`src/rtl/uart_tx_buf_if.sv`:
```
// Byte-write side of the buffered UART transmitter: write strobe/data in, FIFO status out.
interface uart_tx_buf_if #(
  parameter int DEPTH = 4
);
  localparam int CW = $clog2(DEPTH) + 1;

  logic          tx_wr;
  logic [7:0]    tx_wdata;
  logic          tx_full;
  logic          tx_empty;
  logic [CW-1:0] tx_count;
  logic          tx_ovf;

  modport master (
    output tx_wr, tx_wdata,
    input  tx_full, tx_empty, tx_count, tx_ovf
  );

  modport slave (
    input  tx_wr, tx_wdata,
    output tx_full, tx_empty, tx_count, tx_ovf
  );
endinterface

```
`src/rtl/uart_tx_buf.sv`:
```
// Buffered UART transmitter: holding FIFO feeding an 8N1 (optionally 8E1) serializer
// paced by an external baud_tick strobe. Frames run back to back while the FIFO has data.
module uart_tx_buf #(
  parameter int DEPTH     = 4,
  parameter int PARITY_EN = 0
) (
  input  logic         clk,
  input  logic         reset,
  input  logic         baud_tick,
  uart_tx_buf_if.slave bus,
  output logic         tx,
  output logic         tx_busy,
  output logic         tx_done
);

  localparam int PW = $clog2(DEPTH);
  localparam int CW = PW + 1;
  localparam logic [PW-1:0] PTR_ONE  = PW'(1);
  localparam logic [CW-1:0] CNT_ONE  = CW'(1);
  localparam logic [CW-1:0] FULL_CNT = CW'(DEPTH);

  typedef enum logic [2:0] {IDLE, START, DATA, PARITY, STOP} state_t;

  logic [7:0]    mem [DEPTH];
  logic [PW-1:0] wr_ptr, rd_ptr;
  logic [CW-1:0] count_q, count_next;
  logic          full_q, empty_q, ovf_q;
  logic          push, pop;

  state_t        state_q, state_next;
  logic          tx_q, tx_next;
  logic          busy_q, busy_next;
  logic          done_q, done_next;
  logic [7:0]    data_q, data_next;
  logic [2:0]    cnt_q, cnt_next;

  // A write into a full FIFO is dropped even if a pop happens on the same edge.
  assign push = bus.tx_wr && !full_q;

  assign bus.tx_full  = full_q;
  assign bus.tx_empty = empty_q;
  assign bus.tx_count = count_q;
  assign bus.tx_ovf   = ovf_q;
  assign tx           = tx_q;
  assign tx_busy      = busy_q;
  assign tx_done      = done_q;

  // Next occupancy from the push/pop pair; a simultaneous push and pop cancel out.
  always_comb begin
    count_next = count_q;
    case ({push, pop})
      2'b10:   count_next = count_q + CNT_ONE;
      2'b01:   count_next = count_q - CNT_ONE;
      default: count_next = count_q;
    endcase
  end

  // FIFO pointers, registered occupancy/status flags and the sticky overflow flag.
  always_ff @(posedge clk or posedge reset) begin
    if (reset) begin
      wr_ptr  <= '0;
      rd_ptr  <= '0;
      count_q <= '0;
      full_q  <= 1'b0;
      empty_q <= 1'b1;
      ovf_q   <= 1'b0;
    end else begin
      if (push) wr_ptr <= wr_ptr + PTR_ONE;
      if (pop)  rd_ptr <= rd_ptr + PTR_ONE;
      count_q <= count_next;
      full_q  <= (count_next == FULL_CNT);
      empty_q <= (count_next == '0);
      if (bus.tx_wr && full_q) ovf_q <= 1'b1;
    end
  end

  // Storage array; contents need no reset because the pointers define validity.
  always_ff @(posedge clk) begin
    if (push) mem[wr_ptr] <= bus.tx_wdata;
  end

  // Serializer state and registered line outputs.
  always_ff @(posedge clk or posedge reset) begin
    if (reset) begin
      state_q <= IDLE;
      tx_q    <= 1'b1;
      busy_q  <= 1'b0;
      done_q  <= 1'b0;
      data_q  <= '0;
      cnt_q   <= '0;
    end else begin
      state_q <= state_next;
      tx_q    <= tx_next;
      busy_q  <= busy_next;
      done_q  <= done_next;
      data_q  <= data_next;
      cnt_q   <= cnt_next;
    end
  end

  // Next-state/output logic; everything advances only on baud_tick, and the byte is
  // latched into data_q solely when it is popped so later writes never disturb it.
  always_comb begin
    state_next = state_q;
    tx_next    = tx_q;
    busy_next  = busy_q;
    done_next  = 1'b0;
    data_next  = data_q;
    cnt_next   = cnt_q;
    pop        = 1'b0;
    if (baud_tick) begin
      case (state_q)
        IDLE: begin
          if (!empty_q) begin
            pop        = 1'b1;
            data_next  = mem[rd_ptr];
            tx_next    = 1'b0;
            busy_next  = 1'b1;
            state_next = START;
          end else begin
            tx_next   = 1'b1;
            busy_next = 1'b0;
          end
        end
        START: begin
          tx_next    = data_q[0];
          cnt_next   = 3'd0;
          state_next = DATA;
        end
        DATA: begin
          if (cnt_q != 3'd7) begin
            tx_next  = data_q[cnt_q + 3'd1];
            cnt_next = cnt_q + 3'd1;
          end else if (PARITY_EN != 0) begin
            tx_next    = ^data_q;
            state_next = PARITY;
          end else begin
            tx_next    = 1'b1;
            state_next = STOP;
          end
        end
        PARITY: begin
          tx_next    = 1'b1;
          state_next = STOP;
        end
        STOP: begin
          done_next = 1'b1;
          if (!empty_q) begin
            pop        = 1'b1;
            data_next  = mem[rd_ptr];
            tx_next    = 1'b0;
            state_next = START;
          end else begin
            tx_next    = 1'b1;
            busy_next  = 1'b0;
            state_next = IDLE;
          end
        end
        default: begin
          tx_next    = 1'b1;
          busy_next  = 1'b0;
          state_next = IDLE;
        end
      endcase
    end
  end

endmodule

```
`src/flat_wrapper.sv`:
```
// flat-port wrapper written by rule: the top's interface ports become plain ports
module uart_tx_buf_flat 
#(
  parameter int DEPTH     = 4,
  parameter int PARITY_EN = 0
)
  (clk, reset, baud_tick, tx, tx_busy, tx_done, bus_tx_wr, bus_tx_wdata, bus_tx_full, bus_tx_empty, bus_tx_count, bus_tx_ovf);
  uart_tx_buf_if #(.DEPTH(DEPTH)) bus_i ();
  input  logic clk;
  input  logic reset;
  input  logic baud_tick;
  output logic tx;
  output logic tx_busy;
  output logic tx_done;
  input wire logic [$bits(bus_i.tx_wr)-1:0] bus_tx_wr;
  input wire logic [$bits(bus_i.tx_wdata)-1:0] bus_tx_wdata;
  output wire logic [$bits(bus_i.tx_full)-1:0] bus_tx_full;
  output wire logic [$bits(bus_i.tx_empty)-1:0] bus_tx_empty;
  output wire logic [$bits(bus_i.tx_count)-1:0] bus_tx_count;
  output wire logic [$bits(bus_i.tx_ovf)-1:0] bus_tx_ovf;
  assign bus_i.tx_wr = bus_tx_wr;
  assign bus_i.tx_wdata = bus_tx_wdata;
  assign bus_tx_full = bus_i.tx_full;
  assign bus_tx_empty = bus_i.tx_empty;
  assign bus_tx_count = bus_i.tx_count;
  assign bus_tx_ovf = bus_i.tx_ovf;
  uart_tx_buf #(.DEPTH(DEPTH), .PARITY_EN(PARITY_EN)) u_core (.clk(clk), .reset(reset), .baud_tick(baud_tick), .bus(bus_i), .tx(tx), .tx_busy(tx_busy), .tx_done(tx_done));
endmodule
```
`config.mk`:
```
export PLATFORM = asap7
export DESIGN_NAME = uart_tx_buf_flat
export DESIGN_NICKNAME = d
export VERILOG_FILES = /design/src/rtl/uart_tx_buf_if.sv /design/src/rtl/uart_tx_buf.sv /design/src/flat_wrapper.sv
export SDC_FILE = /design/constraint.sdc
export NUM_CORES = 1
export LEC_CHECK = 0
export BUFFER_PORTS_ARGS = -buffer_cell BUFx2_ASAP7_75t_R
export CAP_MARGIN = 20
export CORE_UTILIZATION = 60
export CORNER = TC
export DETAILED_ROUTE_END_ITERATION = 8
export PLACE_DENSITY = 0.9
export SYNTH_ARGS = -nofsm -noshare
export SYNTH_HDL_FRONTEND = slang
export SYNTH_SLANG_ARGS = --single-unit
```
`constraint.sdc`:
```
# times in ps, capacitances in fF
create_clock -name clk -period 295 [get_ports clk]
set_input_delay 29.5 -clock clk [delete_from_list [all_inputs] [get_ports clk]]
set_output_delay 29.5 -clock clk [all_outputs]
set_load 0.5 [all_outputs]
```
==> results.sh, run 1 <==
export IMPL_clock_sinks=59
export IMPL_cts_path_max_buffers=2
export IMPL_synth_top_area_share_pct=24.0
export IMPL_layout_area_growth_over_synthesis_pct=12.2
export IMPL_syn_cell_area_um2=42.7
export IMPL_detailroute_via_count=2775
export IMPL_grt_setup_unrepaired="false"
export IMPL_critPathMaxFanout=11
export IMPL_regArea_um2=19.6
export IMPL_avgViaCountPerCell=6.44
export IMPL_report_final_hold_viol_count=0
export IMPL_worst_endpoint_required_ps=338
export IMPL_m2Wirelength_um=251
export IMPL_routed_wire_length_per_instance_um=1.47
export IMPL_post_dp_hpwl_um=458
export IMPL_floorplan_initialDensity_pct=63.0
export IMPL_timing_slew_headroom_pct=51.7
export IMPL_routed_wl_um=633
export IMPL_slowest_stage="DFFASRHQNx1"
export IMPL_finalCriticalPeriod_ps=247
export IMPL_cts_repair_resize_count=0
export IMPL_h_tree_levels=3
export IMPL_cp_slowest_stage_delay_ps=67
export IMPL_synthDominantAreaCellType="DFFASRHQNx1"
export IMPL_pwr_total_mw=1.25
export IMPL_netlist_top_cells_area="DFFASRHQNx1 (24%), DFFHQNx1 (22%), NAND2x1 (7.6%)"
export IMPL_fp_dieArea_um2=109
export IMPL_fin_clk_skew_ps=6.10
export IMPL_worst_slew_pin_slew_ps=155
export IMPL_grt_start_max_net_pins=24
export IMPL_leakage_power_summed_over_all_cells_nw=33.4
export IMPL_count_of_fill_cells_added_during_filler_insertion=321
export IMPL_crit_family="simple AND/OR/NAND/NOR gates"
export IMPL_final_setup_viol_count=0
export IMPL_m4RoutedLength_um=57
export IMPL_synth_seq_cells=59
export IMPL_route_m3_wl_um=307
export IMPL_endpoint_arrival_time_on_the_critical_path_ps=291
export IMPL_detail_route_drc_violations=0
export IMPL_cts_tree="built"
export IMPL_numPortBuffers=20
export IMPL_drive_gt1_share_pct=30.5
export IMPL_groute_usage_overall_pct=7.58
export IMPL_cts_made_buffers=9
export IMPL_synth_yosys_seq_area_share_pct=45.8
export IMPL_post_route_util_pct=70.7
export IMPL_critPathLaunchType="flop"
export IMPL_drtPass1Iterations=4
export IMPL_dr_first_iter_drc_count=55
export IMPL_floorplan_die_height_um=10.4
export IMPL_grt_first_pass_wirelength_um=1070
export IMPL_multiInputGateArea_um2=19.1
export IMPL_critical_path_cell_chain="AND4x1, BUFx3, AND2x2, AO221x2"
export IMPL_drt_antenna_violating_nets=0
export IMPL_irDropWorstVdd_uv=5470
export IMPL_globalplace_congestion=0.527
export IMPL_grt_overflow_total=0
export IMPL_max_cap_viol_count=0
export IMPL_worstSetupEndpointType="flop"
export IMPL_postSynthCellCount=309
export IMPL_finalNetCount=378
export IMPL_power_density_mw_per_mm2=26100
export IMPL_r2r_worst_path_cells=4
export IMPL_criticalPathCategory="flop to flop"
export IMPL_netlist_cell_type_count=36
export IMPL_yosysWarnings=1
export IMPL_fp_coreArea_um2=67.8
export IMPL_worstSkewPairLatency_ps=62
export IMPL_hp_class="primary input to flop"
export IMPL_path_depth=4
export IMPL_cts_root_buffer_cell="BUFx2"
export IMPL_dieWidth_um=10.4
export IMPL_fp_row_count=30
export IMPL_worstHoldPathCells=3
export IMPL_syn_mean_instance_area_um2=0.138
export IMPL_critPathBufInv=1
export IMPL_worst_setup_hold_path_clk_slew_ps=32
export IMPL_run_status="finished clean"
export IMPL_layout_worst_path_cycle_share_pct=83.8
export IMPL_via_count_of_the_first_global_routing_pass=2510
export IMPL_ios=21
export IMPL_final_setup_tns_ps=0
export IMPL_report_final_slew_viol_count=0
export IMPL_maxClockFrequency_mhz=4050
export IMPL_antenna_cells_inserted=0
path summary, 6_finish.rpt:
check / start / end / slack, ps
worst max-delay path: u_core.bus.tx_empty$_DFF_PP1_ / u_core.data_q[1]$_DFFE_PP0P_ / 48
worst min-delay path: bus_tx_wdata[2] / u_core.mem[2][2]$_DFFE_PP_ / 7
worst max register to register: u_core.bus.tx_empty$_DFF_PP1_ / u_core.data_q[1]$_DFFE_PP0P_ / 48
worst min register to register: u_core.mem[1][6]$_DFFE_PP_ / u_core.mem[1][6]$_DFFE_PP_ / 53
max in group asynchronous: reset / u_core.state_q[0]$_DFFE_PP0P_ / 187
min in group asynchronous: reset / u_core.bus.tx_count[2]$_DFF_PP0_ / 15
synthesized netlist by cell type:
master       instances
NAND2x1             37
INVx1               35
DFFHQNx1            32
AO21x1              28
DFFASRHQNx1         27
OA21x2              22
NOR2x1              18
AND3x1              12
AND4x1              11
OA211x2              9
AND2x2               8
BUFx3                8
OR3x1                8
BUFx2                7
OAI21x1              6
BUFx6f               5
AOI21x1              4
XNOR2x2              4
AO221x2              3
AND5x1               2
AO21x2               2
AO221x1              2
BUFx4f               2
NAND2x2              2
OR2x2                2
OR4x1                2
XNOR2x1              2
AO22x1               1
AO32x1               1
AOI221x1             1
BUFx12f              1
INVx2                1
NOR3x1               1
OAI22x1              1
TIEHIx1              1
XOR2x2               1
layout make-up:
type,instances,share of cell area (%)
Tap cell,60,3.65
Inverter,36,3.32
Timing Repair Buffer,43,6.88
Clock inverter,1,0.152
Clock buffer,15,2.89
Sequential cell,59,40.8
Tie cell,27,2.46
Multi-Input combinational cell,190,39.8
registers in the layout (all words and copies together) (netlist names), 2 cells and up:
signal,count
u_core.state_q,3
u_core.bus.tx_count,3
u_core.mem,32
u_core.wr_ptr,2
u_core.cnt_q,3
u_core.rd_ptr,2
u_core.data_q,8
placed cells by master (no fill, tap or decap), drive strengths merged:
master     synthesis  routed
AND2               8       8
AND3              12      12
AND4              11      11
AND5               2       2
AO21              30      30
AO22               1       1
AO221              5       5
AO32               1       1
AOI21              4       4
AOI221             1       1
BUF               23      58
DFFASRHQN         27      27
DFFHQN            32      32
INV               36      37
NAND2             39      39
NOR2              18      18
NOR3               1       1
OA21              22      22
OA211              9       9
OAI21              6       6
OAI22              1       1
OR2                2       2
OR3                8       8
OR4                2       2
TIEHI              1      27
XNOR2              6       6
XOR2               1       1
worst reg2reg max path, stage by stage, from the launching register on:
cell and delay [ps]:
DFFASRHQNx1 67, AND4x1 56, BUFx3 40, AND2x2 34, AO221x2 31
power breakdown:
part,total (mW),internal [mW],switching (mW)
registers,0.543,0.430,0.113
logic,0.555,0.305,0.250
clock network,0.155,0.0730,0.0820
total,1.25,0.809,0.444
logic make-up (layout without fill, tap and decap cells):
kind of cell	Yosys count	count (layout)	synth area share [%]
buffers and inverters	59	95	9.42
AO/OA/AOI/OAI	80	80	19.9
other	1	27	0.102
flip-flops	59	59	45.8
XOR/XNOR	7	7	2.70
AND/OR/NAND/NOR	103	103	22.1
metrics by stage:
| stage | cells | hold WS, ps | instance area, um^2 | worst slack [ps] |
|---|---|---|---|---|
| 2_1_floorplan | 335 | 36.6 | 43.9 | 65.9 |
| 3_3_place_gp | 403 | 51.8 | 45.6 | 58.4 |
| 3_5_place_dp | 403 | 53.0 | 45.6 | 56.0 |
| 4_1_cts | 430 | 3.12 | 47.9 | 49.3 |
| 5_1_grt | 431 | 2.29 | 47.9 | 39.6 |
| 6_report | 431 | 7.17 | 47.9 | 47.9 |
layer usage:
| layer | share of wire, % | global-route usage [%] |
|---|---|---|
| M2 | 40 | 17.3 |
| M3 | 48 | 14.6 |
| M4 | 9.0 | 2.40 |
| M5 | 2.7 | 2.96 |
| M6 | 0 | 0 |
| M7 | 0 | 0 |
timing repair:
action	in CTS	in global routing
setup buffers	0	0
hold buffers	11	1
endpoints found under the hold margin	47	1
Note: power is estimated with default switching activity, not from simulation.
==> run 2: changes to the inputs <==
- ABC_AREA: not set -> 1
- clock period: 295 -> 230 ps (I/O delays scaled with it)
==> results.sh, run 2 <==
export IMPL_fin_worst_hold_slack_ps=5.91
export IMPL_m4RoutedLength_um=67
export IMPL_r2r_worst_path_cells=9
export IMPL_h_tree_levels=3
export IMPL_layout_worst_path_cycle_share_pct=113
export IMPL_syn_cell_area_um2=42.5
export IMPL_crit_top_cell="NOR2x1"
export IMPL_numPortBuffers=20
export IMPL_grt_setup_unrepaired="true"
export IMPL_routed_wl_um=746
export IMPL_post_synthesis_share_of_cell_area_spent_on_and_or_nand_and_nor_gates_pct=22.1
export IMPL_synth_yosys_seq_area_share_pct=46.1
export IMPL_via_count_of_the_first_global_routing_pass=2806
export IMPL_worstSkewPairLatency_ps=60
export IMPL_slowest_stage="DFFASRHQNx1"
export IMPL_synth_top_area_share_pct=24.1
export IMPL_clock_sinks=59
export IMPL_registers_top_by_ff_count="u_core.mem"
export IMPL_post_layout_nonfiller_instances=481
export IMPL_antenna_cells_inserted=0
export IMPL_drtPass1Iterations=3
export IMPL_max_cap_viol_count=0
export IMPL_cp_slowest_stage_delay_ps=73
export IMPL_cts_path_max_buffers=2
export IMPL_hp_class="primary input to flop"
export IMPL_fin_clk_skew_ps=5.41
export IMPL_critPathLaunchType="flop"
export IMPL_finalNetCount=429
export IMPL_route_m3_wl_um=398
export IMPL_ios=21
export IMPL_count_of_fill_cells_added_during_filler_insertion=263
export IMPL_cts_made_buffers=9
export IMPL_synthDominantAreaCellType="DFFASRHQNx1"
export IMPL_grt_start_max_net_pins=17
export IMPL_leakage_power_summed_over_all_cells_nw=41.3
export IMPL_report_final_hold_viol_count=0
export IMPL_synth_seq_cells=59
export IMPL_cts_tree="built"
export IMPL_maxClockFrequency_mhz=3850
export IMPL_multiInputGateArea_um2=20.5
export IMPL_dr_first_iter_drc_count=48
export IMPL_worst_endpoint_required_ps=273
export IMPL_critical_path_cell_chain="NAND2x2, BUFx6f, NOR3x2, NAND3x1, NOR2x1, NOR2x1, XOR2x2, INVx2, NOR2x2"
export IMPL_synth_flop_cell="DFFHQNx1"
export IMPL_floorplan_die_height_um=10.4
export IMPL_cts_root_buffer_cell="BUFx2"
export IMPL_netlist_cell_type_count=30
export IMPL_post_dp_hpwl_um=498
export IMPL_detail_route_drc_violations=0
export IMPL_mostFrequentLayoutCell="BUFx2"
export IMPL_placed_cells=437
export IMPL_power_density_mw_per_mm2=31400
export IMPL_fp_row_count=30
export IMPL_registers_with_the_most_flip_flops="u_core.mem x32, u_core.data_q x8"
export IMPL_fp_coreArea_um2=67.8
export IMPL_layout_area_growth_over_synthesis_pct=25.6
export IMPL_critPathMaxFanout=4
export IMPL_avgViaCountPerCell=6.20
export IMPL_globalplace_congestion=0.587
export IMPL_netlist_top_cells_area="DFFASRHQNx1 (24%), DFFHQNx1 (22%), OA21x2 (8.4%)"
export IMPL_largest_register_ffs=32
export IMPL_combinational_family_with_the_most_area_after_synthesis="simple AND/OR/NAND/NOR gates"
export IMPL_detailroute_via_count=2981
export IMPL_floorplan_initialDensity_pct=62.6
export IMPL_endpoint_arrival_time_on_the_critical_path_ps=303
export IMPL_timing_final_ws_setup_ps=-29.8
export IMPL_postSynthCellCount=313
export IMPL_violations="setup timing"
export IMPL_finalCriticalPeriod_ps=260
export IMPL_grt_overflow_total=0
export IMPL_post_synth_top_count_cell="INVx1"
export IMPL_regArea_um2=19.6
export IMPL_synth_adder_area_share_pct=0
export IMPL_run_status="finished, violations left"
export IMPL_irDropWorstVdd_uv=7310
export IMPL_worstSetupEndpointType="flop"
export IMPL_timing_slew_headroom_pct=58.1
export IMPL_synthesized_area_fraction_occupied_by_xor_and_xnor_cells_pct=2.30
export IMPL_complex_gate_fraction_of_the_synthesized_area_pct=21.9
export IMPL_report_final_slew_viol_count=0
export IMPL_synth_async_reset_ratio_pct=45.8
export IMPL_worst_setup_hold_path_clk_slew_ps=27
export IMPL_grt_first_pass_wirelength_um=1210
export IMPL_worstHoldPathCells=3
export IMPL_drive_gt1_share_pct=39.7
export IMPL_fp_dieArea_um2=108
export IMPL_synthTopCellsByCount="INVx1 (42), AO21x1 (38), NAND2x1 (36)"
export IMPL_yosysWarnings=1
export IMPL_routed_wire_length_per_instance_um=1.55
export IMPL_criticalPathCategory="flop to flop"
export IMPL_drt_antenna_violating_nets=0
export IMPL_mostFrequentLayoutCells="BUFx2 (51), INVx1 (40), AO21x1 (38)"
export IMPL_syn_mean_instance_area_um2=0.136
export IMPL_worst_slew_pin_slew_ps=134
export IMPL_final_setup_viol_count=23
export IMPL_m2Wirelength_um=265
export IMPL_dieWidth_um=10.4
export IMPL_groute_usage_overall_pct=8.54
[run 2: cells by family (layout without fill, tap and decap cells)]
kind of cell    after synthesis  count (layout)
xor+xnor                      6               6
flops                        59              59
compound gates               93              93
buf+inv                      58             139
other cells                   1              27
simple gates                 96              97
[run 2: cell type report]
class	instances	area share, %
multi-input cells	196	38.4
inverters	45	4.04
tie cells	27	2.21
well taps	60	3.28
flip-flops and latches	59	36.7
repair buffers	79	13.3
clock buffers	15	2.13
[run 2: final timing paths]
path | end | from | slack (ps)
worst max-delay path | u_core.bus.tx_full$_DFF_PP0_ | u_core.state_q[1]$_DFFE_PP0P_ | -30
worst min-delay path | u_core.mem[2][1]$_DFFE_PP_ | bus_tx_wdata[1] | 6
worst max register to register | u_core.bus.tx_full$_DFF_PP0_ | u_core.state_q[1]$_DFFE_PP0P_ | -30
worst min register to register | u_core.mem[1][1]$_DFFE_PP_ | u_core.mem[1][1]$_DFFE_PP_ | 64
max in group asynchronous | u_core.data_q[4]$_DFFE_PP0P_ | reset | 144
min in group asynchronous | u_core.state_q[2]$_DFFE_PP0P_ | reset | 7
[run 2: report_power, final]
group	switching (mW)	total (mW)	internal, mW
Clock	0.0993	0.167	0.0679
Sequential	0.0944	0.617	0.523
Combinational	0.420	0.889	0.469
Total	0.614	1.67	1.06
[run 2: layer usage]
layer	vias up	share of wire (%)	GRT usage, %
M1	1187	-	-
M2	1606	36	17.9
M3	172	53	18.5
M4	16	9.0	2.33
M5	0	1.9	2.77
M6	0	0	0
M7	-	0	0
[run 2: timing repair]
| action | 4_1_cts | 5_1_grt |
|---|---|---|
| pin swaps | 10 | 9 |
| hold buffers | 11 | 5 |
| endpoints found under the setup margin | 30 | 49 |
| gates resized for setup | 12 | 9 |
| setup buffers | 8 | 5 |
| endpoints found under the hold margin | 36 | 8 |
| cloned | 1 | 2 |
[run 2: critical path: cells and delay by family (launching register included)]
family / cells / cell delay (ps)
simple gates: 6 / 108
buf+inv: 2 / 33
xor+xnor: 1 / 28
flops: 1 / 73
[run 2: metrics by stage]
stage	setup TNS [ps]	setup slack (ps)	utilization [%]	cell area (um^2)	power, mW
2_1_floorplan	-175	-41.1	-	44.0	1.28
3_3_place_gp	-134	-24.3	72.3	49.0	1.42
3_5_place_dp	-206	-29.0	72.3	49.0	1.43
4_1_cts	-220	-27.0	77.0	52.2	1.64
5_1_grt	-405	-36.1	78.7	53.4	1.73
6_report	-223	-29.8	78.7	53.4	1.67
==> run 3: changes to the inputs <==
- PLACE_DENSITY: 0.9 -> 0.79
==> results.sh, run 3 (synthesis gave the netlist of run 2 again) <==
export IMPL_run_status="finished, violations left"
export IMPL_violations="setup timing"
export IMPL_globalplace_congestion=0.556
export IMPL_routed_wire_length_per_instance_um=1.58
export IMPL_grt_start_max_net_pins=17
export IMPL_endpoint_arrival_time_on_the_critical_path_ps=318
export IMPL_maxClockFrequency_mhz=3820
export IMPL_finalNetCount=436
export IMPL_floorplan_die_height_um=10.4
export IMPL_cts_tree="built"
export IMPL_largest_register_ffs=32
export IMPL_post_layout_nonfiller_instances=488
export IMPL_cts_path_max_buffers=2
export IMPL_layout_worst_path_cycle_share_pct=114
export IMPL_final_setup_viol_count=24
export IMPL_critPathMaxFanout=3
export IMPL_registers_top_by_ff_count="u_core.mem"
export IMPL_finalCriticalPeriod_ps=262
export IMPL_place_worst_setup_slack_ps=-30.1
export IMPL_antenna_cells_inserted=0
export IMPL_final_area_um2=53.9
export IMPL_clock_sinks=59
export IMPL_hp_class="primary input to flop"
export IMPL_via_count_of_the_first_global_routing_pass=2864
export IMPL_routed_wl_um=773
export IMPL_grt_setup_unrepaired="true"
export IMPL_worst_slew_pin_slew_ps=108
export IMPL_drt_antenna_violating_nets=0
export IMPL_cts_made_buffers=9
export IMPL_timing_final_ws_setup_ps=-31.8
export IMPL_registers_with_the_most_flip_flops="u_core.mem x32, u_core.data_q x8"
export IMPL_post_dp_hpwl_um=506
export IMPL_post_route_util_pct=79.5
export IMPL_report_final_hold_viol_count=0
export IMPL_leakage_power_summed_over_all_cells_nw=42.5
export IMPL_ios=21
export IMPL_drtPass1Iterations=4
export IMPL_drive_gt1_share_pct=40.9
export IMPL_fin_clk_skew_ps=5.63
export IMPL_h_tree_levels=3
export IMPL_fp_dieArea_um2=108
export IMPL_worst_endpoint_required_ps=286
export IMPL_mostFrequentLayoutCells="BUFx2 (53), AO21x1 (38), INVx1 (37)"
export IMPL_fin_worst_hold_slack_ps=13.4
export IMPL_layout_area_growth_over_synthesis_pct=26.9
export IMPL_detailroute_via_count=3071
export IMPL_cts_root_buffer_cell="BUFx2"
export IMPL_critPathLaunchType="flop"
export IMPL_detail_route_drc_violations=0
export IMPL_placedInstanceArea_um2=48.6
export IMPL_fp_coreArea_um2=67.8
export IMPL_irDropWorstVdd_uv=7900
export IMPL_dieWidth_um=10.4
export IMPL_final_setup_tns_ps=-250
export IMPL_grt_first_pass_wirelength_um=1240
export IMPL_placed_cells=434
export IMPL_numPortBuffers=20
export IMPL_pwr_total_mw=1.68
export IMPL_worstSetupEndpointType="flop"
export IMPL_worst_setup_hold_path_clk_slew_ps=32
export IMPL_groute_usage_overall_pct=8.75
export IMPL_dr_first_iter_drc_count=41
export IMPL_avgViaCountPerCell=6.29
export IMPL_max_cap_viol_count=0
export IMPL_timing_slew_headroom_pct=66.4
export IMPL_fp_row_count=30
export IMPL_report_final_slew_viol_count=0
export IMPL_floorplan_initialDensity_pct=62.6
export IMPL_power_density_mw_per_mm2=31200
export IMPL_worstSkewPairLatency_ps=61
export IMPL_grt_overflow_total=0
export IMPL_criticalPathCategory="flop to flop"
export IMPL_mostFrequentLayoutCell="BUFx2"
run 3: changes by cell type in the layout (fill, tap and decap cells not counted), moves of 2 or more:
cell / change
BUFx2: +2
INVx1: -3
INVx3: +2
NAND2x2: -4
INVx2: +3
NAND2x1: +3
run 3: where the power goes:
group | total, mW | leakage (nW) | switching [mW] | internal [mW]
combinational | 0.891 | 29.4 | 0.422 | 0.469
sequential | 0.613 | 11.8 | 0.0905 | 0.523
clock | 0.178 | 1.23 | 0.108 | 0.0700
run 3: metal layers:
| layer | global-route usage [%] | wire, um | vias to the layer above | part of all wire [%] |
|---|---|---|---|---|
| M7 | 0 | 0 | - | 0 |
| M6 | 0 | 0 | 0 | 0 |
| M5 | 3.46 | 26 | 0 | 3.4 |
| M4 | 2.22 | 68 | 29 | 8.8 |
| M3 | 17.8 | 387 | 173 | 50 |
| M2 | 19.2 | 291 | 1670 | 38 |
| M1 | - | - | 1199 | - |
run 3: worst paths after layout:
check | startpoint | endpoint | slack [ps] | cells after the start
setup / recovery | u_core.state_q[1]$_DFFE_PP0P_ | u_core.bus.tx_empty$_DFF_PP1_ | -32 | 9
hold / removal | baud_tick | u_core.tx_busy$_DFFE_PP0P_ | 13 | 4
setup reg to reg | u_core.state_q[1]$_DFFE_PP0P_ | u_core.bus.tx_empty$_DFF_PP1_ | -32 | 9
hold reg to reg | u_core.mem[1][1]$_DFFE_PP_ | u_core.mem[1][1]$_DFFE_PP_ | 63 | 2
max in group asynchronous | reset | u_core.data_q[1]$_DFFE_PP0P_ | 137 | 5
min in group asynchronous | reset | u_core.bus.tx_count[2]$_DFF_PP0_ | 14 | 4
run 3: final cells by class:
cell class | instances | area, um^2
multi-input combinational | 195 | 20.2
sequential | 59 | 19.6
fill | 310 | 13.9
timing repair buffer | 87 | 7.74
inverter | 45 | 2.20
tap | 60 | 1.75
tie | 27 | 1.18
clock buffer | 13 | 1.06
clock inverter | 2 | 0.146
run 3: timing repair:
action | 4_1_cts | 5_1_grt
hold buffers | 14 | 7
resized for setup | 7 | 13
cloned | 0 | 3
endpoints found under the hold margin | 35 | 22
setup buffers | 10 | 5
setup endpoints to repair | 30 | 36
pin swaps | 14 | 11
run 3: critical path, cell delays in order, from the launching register on:
cell	delay [ps]
DFFASRHQNx1	76
NAND2x2	24
BUFx6f	22
NOR3x2	14
BUFx6f	23
NAND2x2	12
NAND2x2	14
XOR2x1	32
NAND3x2	25
NOR2x1	14
